[config.mk]
export PLATFORM = ihp-sg13g2
export DESIGN_NAME = uart_rx_oversampled
export DESIGN_NICKNAME = d
export VERILOG_FILES = /design/src/rtl/uart_rx_oversampled_pkg.sv /design/src/rtl/uart_rx_sync.sv /design/src/rtl/uart_rx_oversampled.sv
export SDC_FILE = /design/constraint.sdc
export NUM_CORES = 1
export LEC_CHECK = 0
export BUFFER_PORTS_ARGS = -buffer_cell sg13g2_buf_2
export CAP_MARGIN = 20
export CORE_ASPECT_RATIO = 0.75
export CORE_MARGIN = 17
export CORE_UTILIZATION = 55
export CTS_CLUSTER_SIZE = 7
export DETAILED_ROUTE_END_ITERATION = 8
export PLACE_DENSITY_LB_ADDON = 0.25
export RECOVER_POWER = 25
export REMOVE_ABC_BUFFERS = 1
export SLEW_MARGIN = 20
export SYNTH_ARGS = -nofsm -noshare
export SYNTH_HDL_FRONTEND = slang
export SYNTH_SLANG_ARGS = --single-unit
[constraint.sdc]
create_clock -name clk -period 2.4 [get_ports clk]
set_clock_uncertainty 0.05 [all_clocks]
set_input_delay 0.48 -clock clk [delete_from_list [all_inputs] [get_ports clk]]
set_output_delay 0.48 -clock clk [all_outputs]
set_load 0.1 [all_outputs]
[src/rtl/uart_rx_oversampled_pkg.sv]
// Shared definitions for the oversampled UART receiver.
//   rx_state_e          receiver FSM state encoding (IDLE=0 .. STOP=4)
//   PARITY_MODE_*       parity mode selectors for the PARITY_ODD parameter
//   DEFAULT_SAMPLE_RATE baud_tick pulses per bit period when not overridden
//   parity_error()      parity check over the data-bit XOR and the received parity bit
package uart_rx_oversampled_pkg;

  typedef enum logic [2:0] {
    ST_IDLE   = 3'd0,
    ST_START  = 3'd1,
    ST_DATA   = 3'd2,
    ST_PARITY = 3'd3,
    ST_STOP   = 3'd4
  } rx_state_e;

  localparam int PARITY_MODE_EVEN    = 0;
  localparam int PARITY_MODE_ODD     = 1;
  localparam int DEFAULT_SAMPLE_RATE = 16;

  // Even parity: data bits plus parity bit must XOR to 0. Odd parity: to 1.
  function automatic logic parity_error(input logic data_xor, input logic pbit, input int mode);
    return (data_xor ^ pbit) != (mode == PARITY_MODE_ODD);
  endfunction

endpackage

[src/rtl/uart_rx_sync.sv]
// Two-flop synchroniser for an asynchronous, idle-high serial line.
// Both flops reset to 1 so that leaving reset never looks like a start bit.
//   clk    in  system clock
//   rst_n  in  asynchronous reset, active low
//   din    in  asynchronous input
//   dout   out synchronised output
module uart_rx_sync (
  input  logic clk,
  input  logic rst_n,
  input  logic din,
  output logic dout
);

  logic meta;

  always_ff @(posedge clk or negedge rst_n) begin
    if (!rst_n) begin
      meta <= 1'b1;
      dout <= 1'b1;
    end else begin
      meta <= din;
      dout <= meta;
    end
  end

endmodule

[src/rtl/uart_rx_oversampled.sv]
// Oversampled UART receiver with a one-entry valid/ready holding register.
// Receives start bit, DATA_BITS data bits (LSB first), optional parity and
// STOP_BITS stop bits. All sampling uses the synchronised line and happens
// only on baud_tick, at the middle of each bit.
// Parameters: DATA_BITS 5..9, SAMPLE_RATE even and >=4, PARITY_EN 0/1,
//             PARITY_ODD 0 even / 1 odd, STOP_BITS 1 or 2.
// Ports:
//   clk         in   system clock
//   rst_n       in   asynchronous reset, active low
//   baud_tick   in   1-clk enable, SAMPLE_RATE pulses per bit
//   rx          in   asynchronous serial line, idle high
//   rx_data     out  received word, valid while rx_valid=1
//   rx_valid    out  holding register full
//   rx_ready    in   consumer accepts when rx_valid & rx_ready
//   parity_err  out  parity mismatch on the held word
//   frame_err   out  a stop bit of the held word sampled 0
//   rx_break    out  frame_err with all data and parity bits 0
//   overrun     out  1-clk pulse, a completed frame was dropped
//   rx_busy     out  FSM not in IDLE
// The FSM state is visible as the internal signal 'state' (rx_state_e).
module uart_rx_oversampled
  import uart_rx_oversampled_pkg::*;
#(
  parameter int DATA_BITS   = 8,
  parameter int SAMPLE_RATE = DEFAULT_SAMPLE_RATE,
  parameter int PARITY_EN   = 0,
  parameter int PARITY_ODD  = PARITY_MODE_EVEN,
  parameter int STOP_BITS   = 1
) (
  input  logic                 clk,
  input  logic                 rst_n,
  input  logic                 baud_tick,
  input  logic                 rx,
  output logic [DATA_BITS-1:0] rx_data,
  output logic                 rx_valid,
  input  logic                 rx_ready,
  output logic                 parity_err,
  output logic                 frame_err,
  output logic                 rx_break,
  output logic                 overrun,
  output logic                 rx_busy
);

  localparam int TW = $clog2(SAMPLE_RATE);
  localparam int BW = $clog2(DATA_BITS + 1);

  localparam logic [TW-1:0] TICK_HALF = TW'(SAMPLE_RATE / 2 - 1);
  localparam logic [TW-1:0] TICK_LAST = TW'(SAMPLE_RATE - 1);
  localparam logic [BW-1:0] DATA_LAST = BW'(DATA_BITS - 1);
  localparam logic [BW-1:0] STOP_LAST = BW'(STOP_BITS - 1);

  logic rx_s;

  rx_state_e            state, state_n;
  logic [TW-1:0]        tick_cnt, tick_cnt_n;
  logic [BW-1:0]        bit_cnt, bit_cnt_n;
  logic [DATA_BITS-1:0] shift_q, shift_n;
  logic                 pbit_q, pbit_n;
  logic                 perr_q, perr_n;
  logic                 ferr_q, ferr_n;
  logic                 brk_q, brk_n;
  logic                 armed_q, armed_n;
  logic                 done_q, done_n;
  logic                 ferr_final;

  uart_rx_sync u_sync (
    .clk   (clk),
    .rst_n (rst_n),
    .din   (rx),
    .dout  (rx_s)
  );

  // ---------------------------------------------------------------------------
  // Receive FSM: next-state and datapath
  // ---------------------------------------------------------------------------
  always_comb begin
    state_n    = state;
    tick_cnt_n = tick_cnt;
    bit_cnt_n  = bit_cnt;
    shift_n    = shift_q;
    pbit_n     = pbit_q;
    perr_n     = perr_q;
    ferr_n     = ferr_q;
    brk_n      = brk_q;
    armed_n    = armed_q;
    done_n     = 1'b0;
    ferr_final = ferr_q | ~rx_s;

    // After a break the line may still be low; a high line re-arms start detection.
    if (rx_s) armed_n = 1'b1;

    unique case (state)
      ST_IDLE: begin
        if (baud_tick && armed_q && !rx_s) begin
          state_n    = ST_START;
          tick_cnt_n = '0;
        end
      end

      ST_START: begin
        if (baud_tick) begin
          if (tick_cnt == TICK_HALF) begin
            if (rx_s) begin
              // Line went back high before mid start bit: glitch, no frame.
              state_n = ST_IDLE;
            end else begin
              state_n    = ST_DATA;
              tick_cnt_n = '0;
              bit_cnt_n  = '0;
              pbit_n     = 1'b0;
              perr_n     = 1'b0;
              ferr_n     = 1'b0;
              brk_n      = 1'b0;
            end
          end else begin
            tick_cnt_n = tick_cnt + 1'b1;
          end
        end
      end

      ST_DATA: begin
        if (baud_tick) begin
          if (tick_cnt == TICK_LAST) begin
            tick_cnt_n = '0;
            // LSB arrives first and ends up in bit 0 after DATA_BITS shifts.
            shift_n = {rx_s, shift_q[DATA_BITS-1:1]};
            if (bit_cnt == DATA_LAST) begin
              bit_cnt_n = '0;
              state_n   = (PARITY_EN != 0) ? ST_PARITY : ST_STOP;
            end else begin
              bit_cnt_n = bit_cnt + 1'b1;
            end
          end else begin
            tick_cnt_n = tick_cnt + 1'b1;
          end
        end
      end

      ST_PARITY: begin
        if (baud_tick) begin
          if (tick_cnt == TICK_LAST) begin
            tick_cnt_n = '0;
            pbit_n     = rx_s;
            perr_n     = parity_error(^shift_q, rx_s, PARITY_ODD);
            state_n    = ST_STOP;
          end else begin
            tick_cnt_n = tick_cnt + 1'b1;
          end
        end
      end

      ST_STOP: begin
        if (baud_tick) begin
          if (tick_cnt == TICK_LAST) begin
            tick_cnt_n = '0;
            ferr_n     = ferr_final;
            if (bit_cnt == STOP_LAST) begin
              // Leave half a bit early so the next start edge is caught in time.
              bit_cnt_n = '0;
              state_n   = ST_IDLE;
              done_n    = 1'b1;
              brk_n     = ferr_final && (shift_q == '0) && !pbit_q;
              if (ferr_final && (shift_q == '0) && !pbit_q) armed_n = 1'b0;
            end else begin
              bit_cnt_n = bit_cnt + 1'b1;
            end
          end else begin
            tick_cnt_n = tick_cnt + 1'b1;
          end
        end
      end

      default: state_n = ST_IDLE;
    endcase
  end

  always_ff @(posedge clk or negedge rst_n) begin
    if (!rst_n) begin
      state    <= ST_IDLE;
      tick_cnt <= '0;
      bit_cnt  <= '0;
      shift_q  <= '0;
      pbit_q   <= 1'b0;
      perr_q   <= 1'b0;
      ferr_q   <= 1'b0;
      brk_q    <= 1'b0;
      armed_q  <= 1'b1;
      done_q   <= 1'b0;
    end else begin
      state    <= state_n;
      tick_cnt <= tick_cnt_n;
      bit_cnt  <= bit_cnt_n;
      shift_q  <= shift_n;
      pbit_q   <= pbit_n;
      perr_q   <= perr_n;
      ferr_q   <= ferr_n;
      brk_q    <= brk_n;
      armed_q  <= armed_n;
      done_q   <= done_n;
    end
  end

  assign rx_busy = (state != ST_IDLE);

  // ---------------------------------------------------------------------------
  // Holding register. Valid/ready: a word transfers on every clk edge where
  // rx_valid & rx_ready; rx_valid never drops without that transfer and the
  // word and flags do not change while rx_valid=1 unless that same edge
  // transfers the old word (then the newly completed frame takes its place).
  // A frame completing while full and not being accepted is dropped.
  // ---------------------------------------------------------------------------
  always_ff @(posedge clk or negedge rst_n) begin
    if (!rst_n) begin
      rx_data    <= '0;
      rx_valid   <= 1'b0;
      parity_err <= 1'b0;
      frame_err  <= 1'b0;
      rx_break   <= 1'b0;
      overrun    <= 1'b0;
    end else begin
      overrun <= 1'b0;
      if (done_q) begin
        if (!rx_valid || rx_ready) begin
          rx_data    <= shift_q;
          parity_err <= perr_q;
          frame_err  <= ferr_q;
          rx_break   <= brk_q;
          rx_valid   <= 1'b1;
        end else begin
          overrun <= 1'b1;
        end
      end else if (rx_valid && rx_ready) begin
        rx_valid <= 1'b0;
      end
    end
  end

endmodule

# Word-level counts from Yosys, hierarchy flattened

Cells that the tools add are included.

Register bits after elaboration: 40
Latch bits: 0
Memories kept: 0
Memory bits (read-only): 0
Word-level logic and storage cells: 134
Input bits: 5
Memory bits (writable): 0

Mux-type cells: 60
$mul: 0
$lt $le $gt $ge: 0
Eq/ne operators: 22
Bitwise logic cells: 3
Div/mod/pow operators: 0
Reduce and logical (&&, ||, !) cells: 29
Shifts and indexed selects: 0
$add $sub $neg: 2

Operators by type and width:

| kind                  | number |
|---|---|
| $mux W4               | 14 |
| $mux W3               | 11 |
| $mux W1               | 27 |
| $ne A2 B2 Y1 const B  | 12 |
| $pmux W4 S3           | 2 |
| $pmux W3 S5           | 1 |
| $reduce_and A6 Y1     | 2 |
| $reduce_and A11 Y1    | 1 |
| $reduce_bool A3 Y1    | 3 |
| $add A4 B1 Y4 const B | 2 |
| $eq A4 B3 Y1 const B  | 2 |
| $logic_not A8 Y1      | 1 |
| $pmux W1 S2           | 4 |
| $reduce_and A8 Y1     | 1 |
| $reduce_xor A8 Y1     | 1 |
| $reduce_and A7 Y1     | 1 |
| $eq A3 B2 Y1 const B  | 2 |
| $reduce_bool A2 Y1    | 3 |
| $logic_and A1 B1 Y1   | 5 |
| $reduce_and A5 Y1     | 1 |
| $eq A4 B4 Y1 const B  | 1 |
| $logic_not A4 Y1      | 1 |
| $ne A2 B1 Y1 const B  | 2 |
| $reduce_and A2 Y1     | 2 |
| 12 further kinds      | 14 |

# Logic depth before layout (Yosys ltp)

Gate-level depths: netlist of run 1.

Word-level depth: 9
Depth in mapped cells: 6
Gate-level depth less buffers: 5

# By module

A second synthesis of run 1 with hierarchy kept.

Cell total of the unflattened synthesis: 193
Area, all modules: 3715.7 um2

By module, submodules not included:

| module              | times used | cells each | area an instance (um2) | seq. area each (um2) |
|---|---|---|---|---|
| uart_rx_oversampled | 1          | 189        | 3603.2                 | 1861.6 |
| uart_rx_sync        | 1          | 4          | 112.5                  | 98.0 |

# Worst setup path after synthesis of run 1

No wires, ideal clock.

Path type: input -> register
Start: input port baud_tick
End: register state[0]
Setup time: 122 ps
Stages: 4
Required time: 2228 ps
Path slack: 1023 ps
Arrival: 1205 ps
Path through: nand4_1 -> or2_1 -> a221oi_1 -> mux2_1

Longest elaborated chain between the ends: 4

RTL lines:

| item                                    | RTL line                   | source |
|---|---|---|
| start: declaration                      | uart_rx_oversampled.sv:32  | `input logic baud_tick,` |
| $logic_and A1 B1 Y1 (2 in series)       | uart_rx_oversampled.sv:94  | `if (baud_tick && armed_q && !rx_s) begin` |
| $ne A2 B2 Y1 (no source line)           | n/a                        |  |
| $reduce_and A11 Y1 (no source line) (*) | n/a                        |  |
| end signal: assignment                  | uart_rx_oversampled.sv:190 | `state <= state_n;` |
| end: declaration                        | uart_rx_oversampled.sv:54  | `rx_state_e state, state_n;` |

Every way passes the cells marked *; elsewhere a longest branch is shown, timed or not.
A chain may end at the register's enable or synchronous reset.

# Worst setup path in the final report of run 1

Start: register state[1]
End: output port rx_busy

Longest elaborated chain between the ends: 1

RTL lines:

| item               | RTL line                   | source |
|---|---|---|
| $reduce_bool A3 Y1 | uart_rx_oversampled.sv:203 | `assign rx_busy = (state != ST_IDLE);` |
| end: declaration   | uart_rx_oversampled.sv:41  | `output logic rx_busy` |

Every way passes these cells.

==> results of run 1 <==
metrics by stage:
stage,std cells,utilization [%],area (um^2),power (mW)
floorplan,188,-,3553,1.352
global placement,220,60.25,3818,1.441
detailed placement,220,60.25,3818,1.462
CTS,229,62.31,3948,1.739
global route,229,62.29,3946,1.817
finish,229,62.29,3946,1.736
final cells by class:
class / instances / area (um^2) / area share, %
Timing Repair Buffer: 32 / 263.1 / 6.667
Clock buffer: 9 / 130.6 / 3.310
Multi-Input combinational cell: 137 / 1533 / 38.85
Inverter: 11 / 59.88 / 1.517
Sequential cell: 40 / 1960 / 49.66
registers in the layout, indices dropped and copies added (netlist names):
register / flops
u_sync.meta: 1
shift_q: 8
brk_q: 1
perr_q: 1
overrun: 1
pbit_q: 1
u_sync.dout: 1
state: 3
rx_break: 1
bit_cnt: 4
ferr_q: 1
frame_err: 1
rx_valid: 1
parity_err: 1
rx_data: 8
tick_cnt: 4
armed_q: 1
done_q: 1
report_power, final:
part	switching, mW	internal (mW)	total (mW)
Clock	0.139	0.137	0.276
Sequential	0.0634	1.02	1.08
Combinational	0.230	0.147	0.377
Total	0.433	1.30	1.74
synth_stat cells, types with 3 or more instances:
| library cell | number |
|---|---|
| mux2_1 | 22 |
| or2_1 | 4 |
| nand4_1 | 4 |
| o21ai_1 | 13 |
| xnor2_1 | 6 |
| a21oi_1 | 8 |
| a221oi_1 | 3 |
| dfrbpq_1 | 40 |
| nand2_1 | 13 |
| nor3_1 | 9 |
| and2_1 | 4 |
| nand2b_1 | 8 |
| buf_1 | 4 |
| nor4_1 | 4 |
| nor2_1 | 10 |
| inv_1 | 11 |
| nor2b_1 | 8 |
| nand3_1 | 5 |
| a21o_1 | 6 |
worst max path at each step:
stage | start | endpoint | slack (ns) | cells after the start
6_report | state[1] | rx_busy | 0.68 | 4
5_1_grt | state[1] | rx_busy | 0.59 | 4
4_1_cts | state[1] | rx_busy | 0.71 | 4
3_5_place_dp | baud_tick | state[1] | 0.81 | 5
3_3_place_gp | baud_tick | shift_q[0] | 0.87 | 4
2_1_floorplan | state[1] | rx_busy | 1.02 | 3
logic make-up (layout without fill, tap and decap cells):
group | after synthesis | after routing | share of synthesized area [%]
AOI/OAI and AO/OA | 32 | 32 | 9.148
xor gates and xnor gates | 8 | 8 | 3.200
buffers and inverters | 17 | 52 | 3.750
DFF | 40 | 40 | 54.00
muxes | 22 | 22 | 11.00
and+or+nand+nor | 75 | 75 | 18.90
critical path, cell delays in order, from the launching register on:
cell,delay [ns]
dfrbpq_1,0.25
or2_1,0.19
nor2_1,0.16
inv_1,0.13
buf_2,0.22
per-layer routing:
layer	global-route usage, %	up-vias	wire, um
Metal5	0	-	0
Metal4	0.2136	0	227
Metal3	10.00	50	2512
Metal2	16.41	676	3045
Metal1	-	783	-
==> impl_metrics.env, run 1 <==
export IMPL_ys_top_cells_by_area="dfrbpq_1 54%, mux2_1 11%, o21ai_1 3.3%, nand2_1 2.6%, xnor2_1 2.4%"
export IMPL_slew_viol_final=0
export IMPL_regToRegStartpoint="tick_cnt[0]"
export IMPL_path_class="reg2out"
export IMPL_layout_setup_ws_ns=0.6810
export IMPL_fin_nets=236
export IMPL_status="finished, final reports clean"
export IMPL_power_density_nw_per_um2=439.9
export IMPL_antenna_found_initial=0
export IMPL_cts_root_buf="buf_4"
export IMPL_drt_iter0_markers=104
export IMPL_grt_usage_pct=6.467
export IMPL_cts_inserted_buffers=9
export IMPL_maxCapViolCount=0
export IMPL_wl_per_cell_um=25.26
export IMPL_period_share_pct=71.63
export IMPL_die_w_um=127.8
export IMPL_yosysWarnings=1
export IMPL_syn_instance_count=194
export IMPL_cts_tree="built"
export IMPL_firstDrtPassIters=4
export IMPL_die_y_um=104.3
export IMPL_path_clk_slew_ns=0.04
export IMPL_clk_path_buf_depth=2
export IMPL_rr_endpoint="shift_q[5]"
export IMPL_routed_via_density=6.590
export IMPL_initial_utilization_pct=57.27
export IMPL_r2r_setup_slack_ns=0.90
export IMPL_worstPathArrival_ns=1.19
export IMPL_synth_area_um2=3629
export IMPL_yosysUniqueCellTypes=27
export IMPL_die_area_um2=13330
export IMPL_grt_pass1_wl_um=9432
export IMPL_antennaDiodeCount=0
export IMPL_setup_tns_ns=0
export IMPL_insertion_delay_ns=0.22
export IMPL_core_um2=6336
export IMPL_numPortBuffers=18
export IMPL_n_tap_cell=0
export IMPL_worstPathRequired_ns=1.87
export IMPL_holdPathEnd="u_sync.dout"
export IMPL_yosys_register_bits=40
export IMPL_irDropWorstVdd_mv=5.394
export IMPL_fmax_mhz=581.7
export IMPL_rsz0062_at_grt="false"
export IMPL_hold_viol_final=0
export IMPL_syn2layout_area_growth_pct=8.750
export IMPL_yosys_area_top_type="dfrbpq_1"
export IMPL_hold_start="u_sync.meta"
export IMPL_reg2reg_depth=3
export IMPL_worstSetupEndpointType="output port"
export IMPL_synth_seq_area_share_pct=54.00
export IMPL_synth_flop_cell="dfrbpq_1"
export IMPL_numClockSinks=40
export IMPL_ioPinCount=19
export IMPL_drtAntennaViolNets=0
export IMPL_hold_class="reg2reg"
export IMPL_dp_final_hpwl_um=4371
export IMPL_drv_fanout=0
export IMPL_worst_pin_slew_ns=0.5025
export IMPL_drc=0
export IMPL_final_cell_mix="40 x dfrbpq_1, 22 x mux2_1, 17 x buf_2"
export IMPL_min_path_cells=0
export IMPL_row_count=18
export IMPL_cts_hold_buf=0
export IMPL_max_slew_margin_rel_pct=79.96
export IMPL_h_tree_depth=3
export IMPL_setup_violations=0
export IMPL_wirelength_um=5784
export IMPL_drive_gt1_share_pct=12.66
export IMPL_final_common_cell="dfrbpq_1"
export IMPL_num_vias=1509
export IMPL_preCtsSetupSlack_ns=0.8082
export IMPL_grt_max_degree=9
export IMPL_avgSynthCellArea_um2=18.71
export IMPL_grt_overflow_total=0
export IMPL_gp_congestion=0.4638
export IMPL_hold_ws_ns=0.1450
export IMPL_grt_pass1_vias=1539
export IMPL_layout_min_cycle_time_ns=1.719
export IMPL_postCtsSetupRepairBufs=0
export IMPL_synth_top_area_share_pct=54.00
export IMPL_ctsResizeCount=0
export IMPL_path_max_fanout=8
export IMPL_p_leak_nw=169.8
export IMPL_crit_path_start_kind="flop"
export IMPL_fill_cells=328
Power figures use the tool's default switching activity.
==> run 2, diff against run 1 <==
--- a/config.mk
+++ b/config.mk
@@ -5,11 +5,12 @@
 export SDC_FILE = /design/constraint.sdc
 export NUM_CORES = 1
 export LEC_CHECK = 0
+export ABC_AREA = 1
 export BUFFER_PORTS_ARGS = -buffer_cell sg13g2_buf_2
 export CAP_MARGIN = 20
 export CORE_ASPECT_RATIO = 0.75
 export CORE_MARGIN = 17
-export CORE_UTILIZATION = 55
+export CORE_UTILIZATION = 53
 export CTS_CLUSTER_SIZE = 7
 export DETAILED_ROUTE_END_ITERATION = 8
 export PLACE_DENSITY_LB_ADDON = 0.25
==> constraint.sdc (replaced) <==
create_clock -name clk -period 1.4 [get_ports clk]
set_clock_uncertainty 0.05 [all_clocks]
set_input_delay 0.28 -clock clk [delete_from_list [all_inputs] [get_ports clk]]
set_output_delay 0.28 -clock clk [all_outputs]
set_load 0.1 [all_outputs]
==> run 2 against run 1 <==
Non-clock buffer count increased by 10. Hold slack worse by 0.035 ns. Synthesized cell count is 25% higher. Sequential share of layout area decreased by 2.3 points. Utilization up 1.5 points. First-iteration DRC count shrank 41%. Power grew 79%. Critical endpoint is now bit_cnt[3]. Largest power group unchanged. Highest routed layer unchanged.
==> impl_metrics.env, run 2 <==
export IMPL_synth_common_cells="61 x nand2_1, 40 x dfrbpq_1, 32 x inv_1, 26 x o21ai_1, 18 x nor2_1"
export IMPL_irDropWorstVdd_mv=6.469
export IMPL_antenna_found_initial=0
export IMPL_min_path_cells=2
export IMPL_slowest_stage="dfrbpq_2"
export IMPL_yosysUniqueCellTypes=20
export IMPL_cts_tree="built"
export IMPL_worstSetupEndpointType="flop"
export IMPL_critPathLaunch="tick_cnt[0]"
export IMPL_path_class="reg2reg"
export IMPL_r2r_setup_slack_ns=0.11
export IMPL_yosys_register_bits=40
export IMPL_hold_start="rx"
export IMPL_dp_final_hpwl_um=4226
export IMPL_grt_pass1_vias=1670
export IMPL_rr_endpoint="bit_cnt[3]"
export IMPL_grt_overflow_total=0
export IMPL_regToRegStartpoint="tick_cnt[0]"
export IMPL_fin_nets=297
export IMPL_numPortBuffers=18
export IMPL_path_clk_slew_ns=0.04
export IMPL_clk_path_buf_depth=2
export IMPL_hold_viol_final=0
export IMPL_fin_util_pct=63.79
export IMPL_p_leak_nw=161.4
export IMPL_core_um2=6499
export IMPL_syn2layout_area_growth_pct=13.34
export IMPL_antennaDiodeCount=0
export IMPL_grt_max_degree=9
export IMPL_avgSynthCellArea_um2=15.12
export IMPL_drc=0
export IMPL_synth_area_um2=3658
export IMPL_yosys_area_top_type="dfrbpq_1"
export IMPL_slew_viol_final=0
export IMPL_critPathMaxStageDelay_ns=0.21
export IMPL_worstPathArrival_ns=1.35
export IMPL_path_cells="nand3_1 -> buf_1 -> inv_2 -> a21oi_1 -> inv_1 -> nand2_2 -> nor2_2 -> buf_2 -> nand2_2 -> nand2_1 -> nand2_1"
export IMPL_status="finished, final reports clean"
export IMPL_worstPathRequired_ns=1.46
export IMPL_final_common_cell="nand2_1"
export IMPL_hold_class="in2reg"
export IMPL_holdPathEnd="u_sync.meta"
export IMPL_fmax_mhz=775.9
export IMPL_maxCapViolCount=0
export IMPL_max_slew_margin_rel_pct=88.99
export IMPL_grt_pass1_wl_um=9439
export IMPL_h_tree_depth=3
export IMPL_path_max_fanout=5
export IMPL_num_vias=1617
export IMPL_insertion_delay_ns=0.22
export IMPL_ys_top_cells_by_area="dfrbpq_1 54%, nand2_1 12%, o21ai_1 6.4%, inv_1 4.8%, nor2_1 3.6%"
export IMPL_top_regs="rx_data (8), shift_q (8)"
export IMPL_design_power_total_mw=3.112
export IMPL_rsz0062_at_grt="true"
export IMPL_wl_per_cell_um=19.13
export IMPL_synth_top_area_share_pct=53.57
export IMPL_layout_min_cycle_time_ns=1.289
export IMPL_die_y_um=105.9
export IMPL_gp_congestion=0.4657
export IMPL_wl_metal3_um=2577
export IMPL_hold_ws_ns=0.1100
export IMPL_wl_metal2_um=2882
export IMPL_yosysWarnings=1
export IMPL_crit_path_start_kind="flop"
export IMPL_ioPinCount=19
export IMPL_cts_inserted_buffers=9
export IMPL_power_density_nw_per_um2=750.7
export IMPL_fill_cells=363
export IMPL_firstDrtPassIters=4
export IMPL_synth_seq_area_share_pct=53.57
export IMPL_die_area_um2=13760
export IMPL_row_count=18
export IMPL_setup_violations=0
export IMPL_drive_gt1_share_pct=15.52
export IMPL_wl_metal4_um=88
export IMPL_grt_usage_pct=6.243
export IMPL_n_tap_cell=0
export IMPL_syn_instance_count=242
export IMPL_cts_hold_buf=0
export IMPL_synth_flop_cell="dfrbpq_1"
export IMPL_period_share_pct=92.06
export IMPL_drt_iter0_markers=61
export IMPL_wirelength_um=5548
export IMPL_numClockSinks=40
export IMPL_final_cell_mix="61 x nand2_1, 38 x dfrbpq_1, 31 x inv_1"
export IMPL_drtAntennaViolNets=0
export IMPL_cts_root_buf="buf_4"
export IMPL_routed_via_density=5.576
export IMPL_drv_fanout=0
export IMPL_worst_pin_slew_ns=0.2760
export IMPL_initial_utilization_pct=56.28
export IMPL_reg2reg_depth=11
export IMPL_synth_most_common_cell="nand2_1"
export IMPL_die_w_um=129.9
[run 2: cell types whose count changed in the layout (fill, tap and decap cells not counted), sizes merged, moves of 5 or more]
cell / change
nand2: +50
inv: +21
mux2: -18
nor2: +14
o21ai: +13
buf: +10
nand3: +8
nor2b: -8
a21o: -6
nor4: -5
[run 2: metal layers]
layer   part of all wire, %  vias up  track usage [%]
Metal5                    0        -                0
Metal4                  1.6        0                0
Metal3                   46       21            10.10
Metal2                   52      689            15.76
Metal1                    -      907                -
[run 2: critical path, delay by kind of cell, from the launching register on]
kind                   cells  cell delay (ns)
AOI/OAI and AO/OA          1             0.06
buffers and inverters      4             0.34
and+or+nand+nor            6             0.51
DFF                        1             0.21
[run 2: worst max-delay path by stage]
stage                     cells past startpoint  slack, ns         end
after floorplan                               9      0.006    state[0]
after global routing                         11      -0.02  bit_cnt[3]
after global placement                       10       0.08    state[1]
after CTS                                    10       0.03    state[0]
final                                        11       0.11  bit_cnt[3]
after detailed placement                     10       0.03    state[0]
[run 2: cell families (layout without fill, tap and decap cells)]
kind of cell	Yosys count	in the layout	share of synthesized area (%)
buffers and inverters	35	83	5.407
XOR/XNOR	9	9	3.571
flip-flops	40	40	53.57
multiplexers	4	4	1.984
AND/OR/NAND/NOR	122	122	27.53
AO/OA/AOI/OAI	32	32	7.937
[run 2: layout make-up]
cell class | instances | area (um^2) | area share, %
sequential | 40 | 1963 | 47.35
timing repair buffer | 42 | 368.3 | 8.884
multi-input combinational | 167 | 1508 | 36.37
inverter | 32 | 176.0 | 4.245
clock buffer | 9 | 130.6 | 3.151
[run 2: power breakdown]
part           internal [mW]  total (mW)  switching, mW
logic                  0.324       0.875          0.550
registers               1.70        1.77         0.0680
clock network          0.235       0.471          0.236
total                   2.26        3.11          0.855
[run 2: timing repair]
| action | 4_1_cts | 5_1_grt |
|---|---|---|
| setup buffers | 0 | 9 |
| endpoints found under the setup margin | 0 | 16 |
| resized for setup | 0 | 5 |
| hold endpoints to repair | 0 | 0 |
[run 2: stage by stage]
stage	instances	instance area, um^2	TNS (ns)	setup slack (ns)
4_1_cts	281	4044	0	0.02929
6_report	290	4146	0	0.1112
3_5_place_dp	272	3914	0	0.02735
3_3_place_gp	272	3914	0	0.07751
2_1_floorplan	239	3634	0	0.005776
5_1_grt	290	4146	-0.05704	-0.01871
==> run 3, diff against run 2 <==
--- a/config.mk
+++ b/config.mk
@@ -10,7 +10,8 @@
 export CAP_MARGIN = 20
 export CORE_ASPECT_RATIO = 0.75
 export CORE_MARGIN = 17
-export CORE_UTILIZATION = 53
+export CORE_UTILIZATION = 54
+export CTS_BUF_LIST = sg13g2_buf_8
 export CTS_CLUSTER_SIZE = 7
 export DETAILED_ROUTE_END_ITERATION = 8
 export PLACE_DENSITY_LB_ADDON = 0.25
==> run 3 against run 2 <==
Flip-flop and latch count stayed put. Wire length fell by 1.1%. Final area is 1.5% higher. Final cell count is 0.69% lower. Register-to-register slack hardly changed. Combinational power is 11% lower. Hold slack improved by 0.034 ns. Critical endpoint is now bit_cnt[2].
==> impl_metrics.env, run 3 (synthesized netlist as in run 2, its figures left out) <==
export IMPL_numClockSinks=40
export IMPL_final_cell_mix="61 x nand2_1, 40 x dfrbpq_1, 32 x inv_1"
export IMPL_drt_iter0_markers=82
export IMPL_gp_congestion=0.4642
export IMPL_antennaDiodeCount=0
export IMPL_p_leak_nw=163.1
export IMPL_switchingPower_mw=0.8802
export IMPL_power_density_nw_per_um2=783.7
export IMPL_crit_path_start_kind="flop"
export IMPL_maxCapViolCount=0
export IMPL_die_y_um=105.3
export IMPL_grt_overflow_total=0
export IMPL_grt_pass1_wl_um=9014
export IMPL_clk_path_buf_depth=2
export IMPL_path_clk_slew_ns=0.03
export IMPL_grt_pass1_vias=1626
export IMPL_layout_setup_ws_ns=0.1218
export IMPL_dp_final_hpwl_um=4078
export IMPL_combinationalPowerShare_pct=23.7
export IMPL_period_share_pct=91.30
export IMPL_grt_usage_pct=6.047
export IMPL_fmax_mhz=782.3
export IMPL_layout_min_cycle_time_ns=1.278
export IMPL_die_w_um=129.0
export IMPL_grt_busiest_layer="Metal2"
export IMPL_cts_inserted_buffers=9
export IMPL_setup_violations=0
export IMPL_slew_viol_final=0
export IMPL_regToRegStartpoint="state[1]"
export IMPL_drc=0
export IMPL_grt_use_metal2_pct=14.30
export IMPL_drtAntennaViolNets=0
export IMPL_worst_pin_slew_ns=0.2854
export IMPL_worstPathRequired_ns=1.40
export IMPL_drive_gt1_share_pct=14.93
export IMPL_cts_hold_buf=0
export IMPL_internal_power_mw=2.419
export IMPL_top_regs="rx_data (8), shift_q (8)"
export IMPL_path_class="reg2reg"
export IMPL_p_sw_share_pct=26.68
export IMPL_finalNonFillerCells=288
export IMPL_row_count=18
export IMPL_die_area_um2=13580
export IMPL_worstSetupEndpointType="flop"
export IMPL_rr_endpoint="bit_cnt[2]"
export IMPL_path_max_fanout=5
export IMPL_num_vias=1633
export IMPL_clkPwrFrac_pct=22.8
export IMPL_hold_class="reg2reg"
export IMPL_grt_max_degree=9
export IMPL_hold_start="u_sync.meta"
export IMPL_max_slew_margin_rel_pct=88.62
export IMPL_final_common_cell="nand2_1"
export IMPL_ioPinCount=19
export IMPL_pwr_share_seq_pct=53.4
export IMPL_initial_utilization_pct=56.85
export IMPL_preCtsSetupSlack_ns=0.08330
export IMPL_n_tap_cell=0
export IMPL_wl_per_cell_um=19.05
export IMPL_dpl_cell_area_um2=3939
export IMPL_antenna_found_initial=0
export IMPL_core_um2=6434
export IMPL_holdPathEnd="u_sync.dout"
export IMPL_r2r_setup_slack_ns=0.12
export IMPL_metal3_usage_pct=10.32
export IMPL_irDropWorstVdd_mv=7.238
export IMPL_grt_use_metal4_pct=0
export IMPL_cts_root_buf="buf_8"
export IMPL_stdcell_area_um2=4209
export IMPL_numPortBuffers=18
export IMPL_cts_tree="built"
export IMPL_fin_nets=295
export IMPL_status="finished, final reports clean"
export IMPL_insertion_delay_ns=0.17
export IMPL_dp_cells=272
export IMPL_h_tree_depth=3
export IMPL_firstDrtPassIters=4
export IMPL_hold_viol_final=0
export IMPL_routed_via_density=5.670
export IMPL_worstPathArrival_ns=1.28
export IMPL_min_path_cells=0
export IMPL_syn2layout_area_growth_pct=15.08
export IMPL_wirelength_um=5487
export IMPL_drv_fanout=0
export IMPL_reg2reg_depth=9
## run 3: how the worst max path moves through the flow
stage	endpoint	from	slack (ns)	cells past startpoint
finish	bit_cnt[2]	state[1]	0.12	9
global route	shift_q[0]	tick_cnt[0]	-0.02	8
CTS	state[2]	tick_cnt[0]	0.08	10
detailed placement	state[2]	tick_cnt[0]	0.08	10
global placement	state[1]	tick_cnt[0]	0.08	10
floorplan	state[0]	state[0]	0.006	9
## run 3: per-stage QoR
stage | TNS, ns | hold WS [ns] | utilization [%] | power, mW
after global placement | 0 | 0.1346 | 61.22 | 2.483
after global routing | -0.03090 | 0.1518 | 65.43 | 3.459
after floorplan | 0 | 0.1336 | - | 2.312
final | 0 | 0.1440 | 65.43 | 3.299
after CTS | 0 | 0.1464 | 64.52 | 3.248
after detailed placement | 0 | 0.1400 | 61.22 | 2.490
## run 3: critical path, stage by stage (launching register included)
cell and delay, ns:
dfrbpq_1 0.24, inv_1 0.07, nor2_2 0.08, inv_1 0.06
nor2_2 0.07, nor2_1 0.09, o21ai_1 0.27, nand2_2 0.14
nand2_1 0.05, nand2_1 0.05
## run 3: final cells by class
class | instances | area, um^2
multi-input combinational | 167 | 1504
sequential | 40 | 1960
clock buffer | 9 | 212.3
timing repair buffer | 40 | 359.3
fill | 316 | 2224
inverter | 32 | 174.2
## run 3: routing by layer
layer   vias up  wire, um
Metal1      903         -
Metal2      715      2812
Metal3       15      2631
Metal4        0        43
Metal5        -         0
## run 3: power groups by stage
| stage | clock network (mW) | registers [mW] | logic (mW) |
|---|---|---|---|
| global route | 0.817 | 1.77 | 0.870 |
| floorplan | 0 | 1.77 | 0.547 |
| global placement | 0 | 1.78 | 0.706 |
| detailed placement | 0 | 1.78 | 0.715 |
| CTS | 0.768 | 1.76 | 0.718 |
| finish | 0.753 | 1.76 | 0.783 |
## run 3: what timing repair did
| item | 4_1_cts | 5_1_grt |
|---|---|---|
| setup buffers | 0 | 7 |
| resized for setup | 0 | 2 |
| setup endpoints to repair | 0 | 3 |
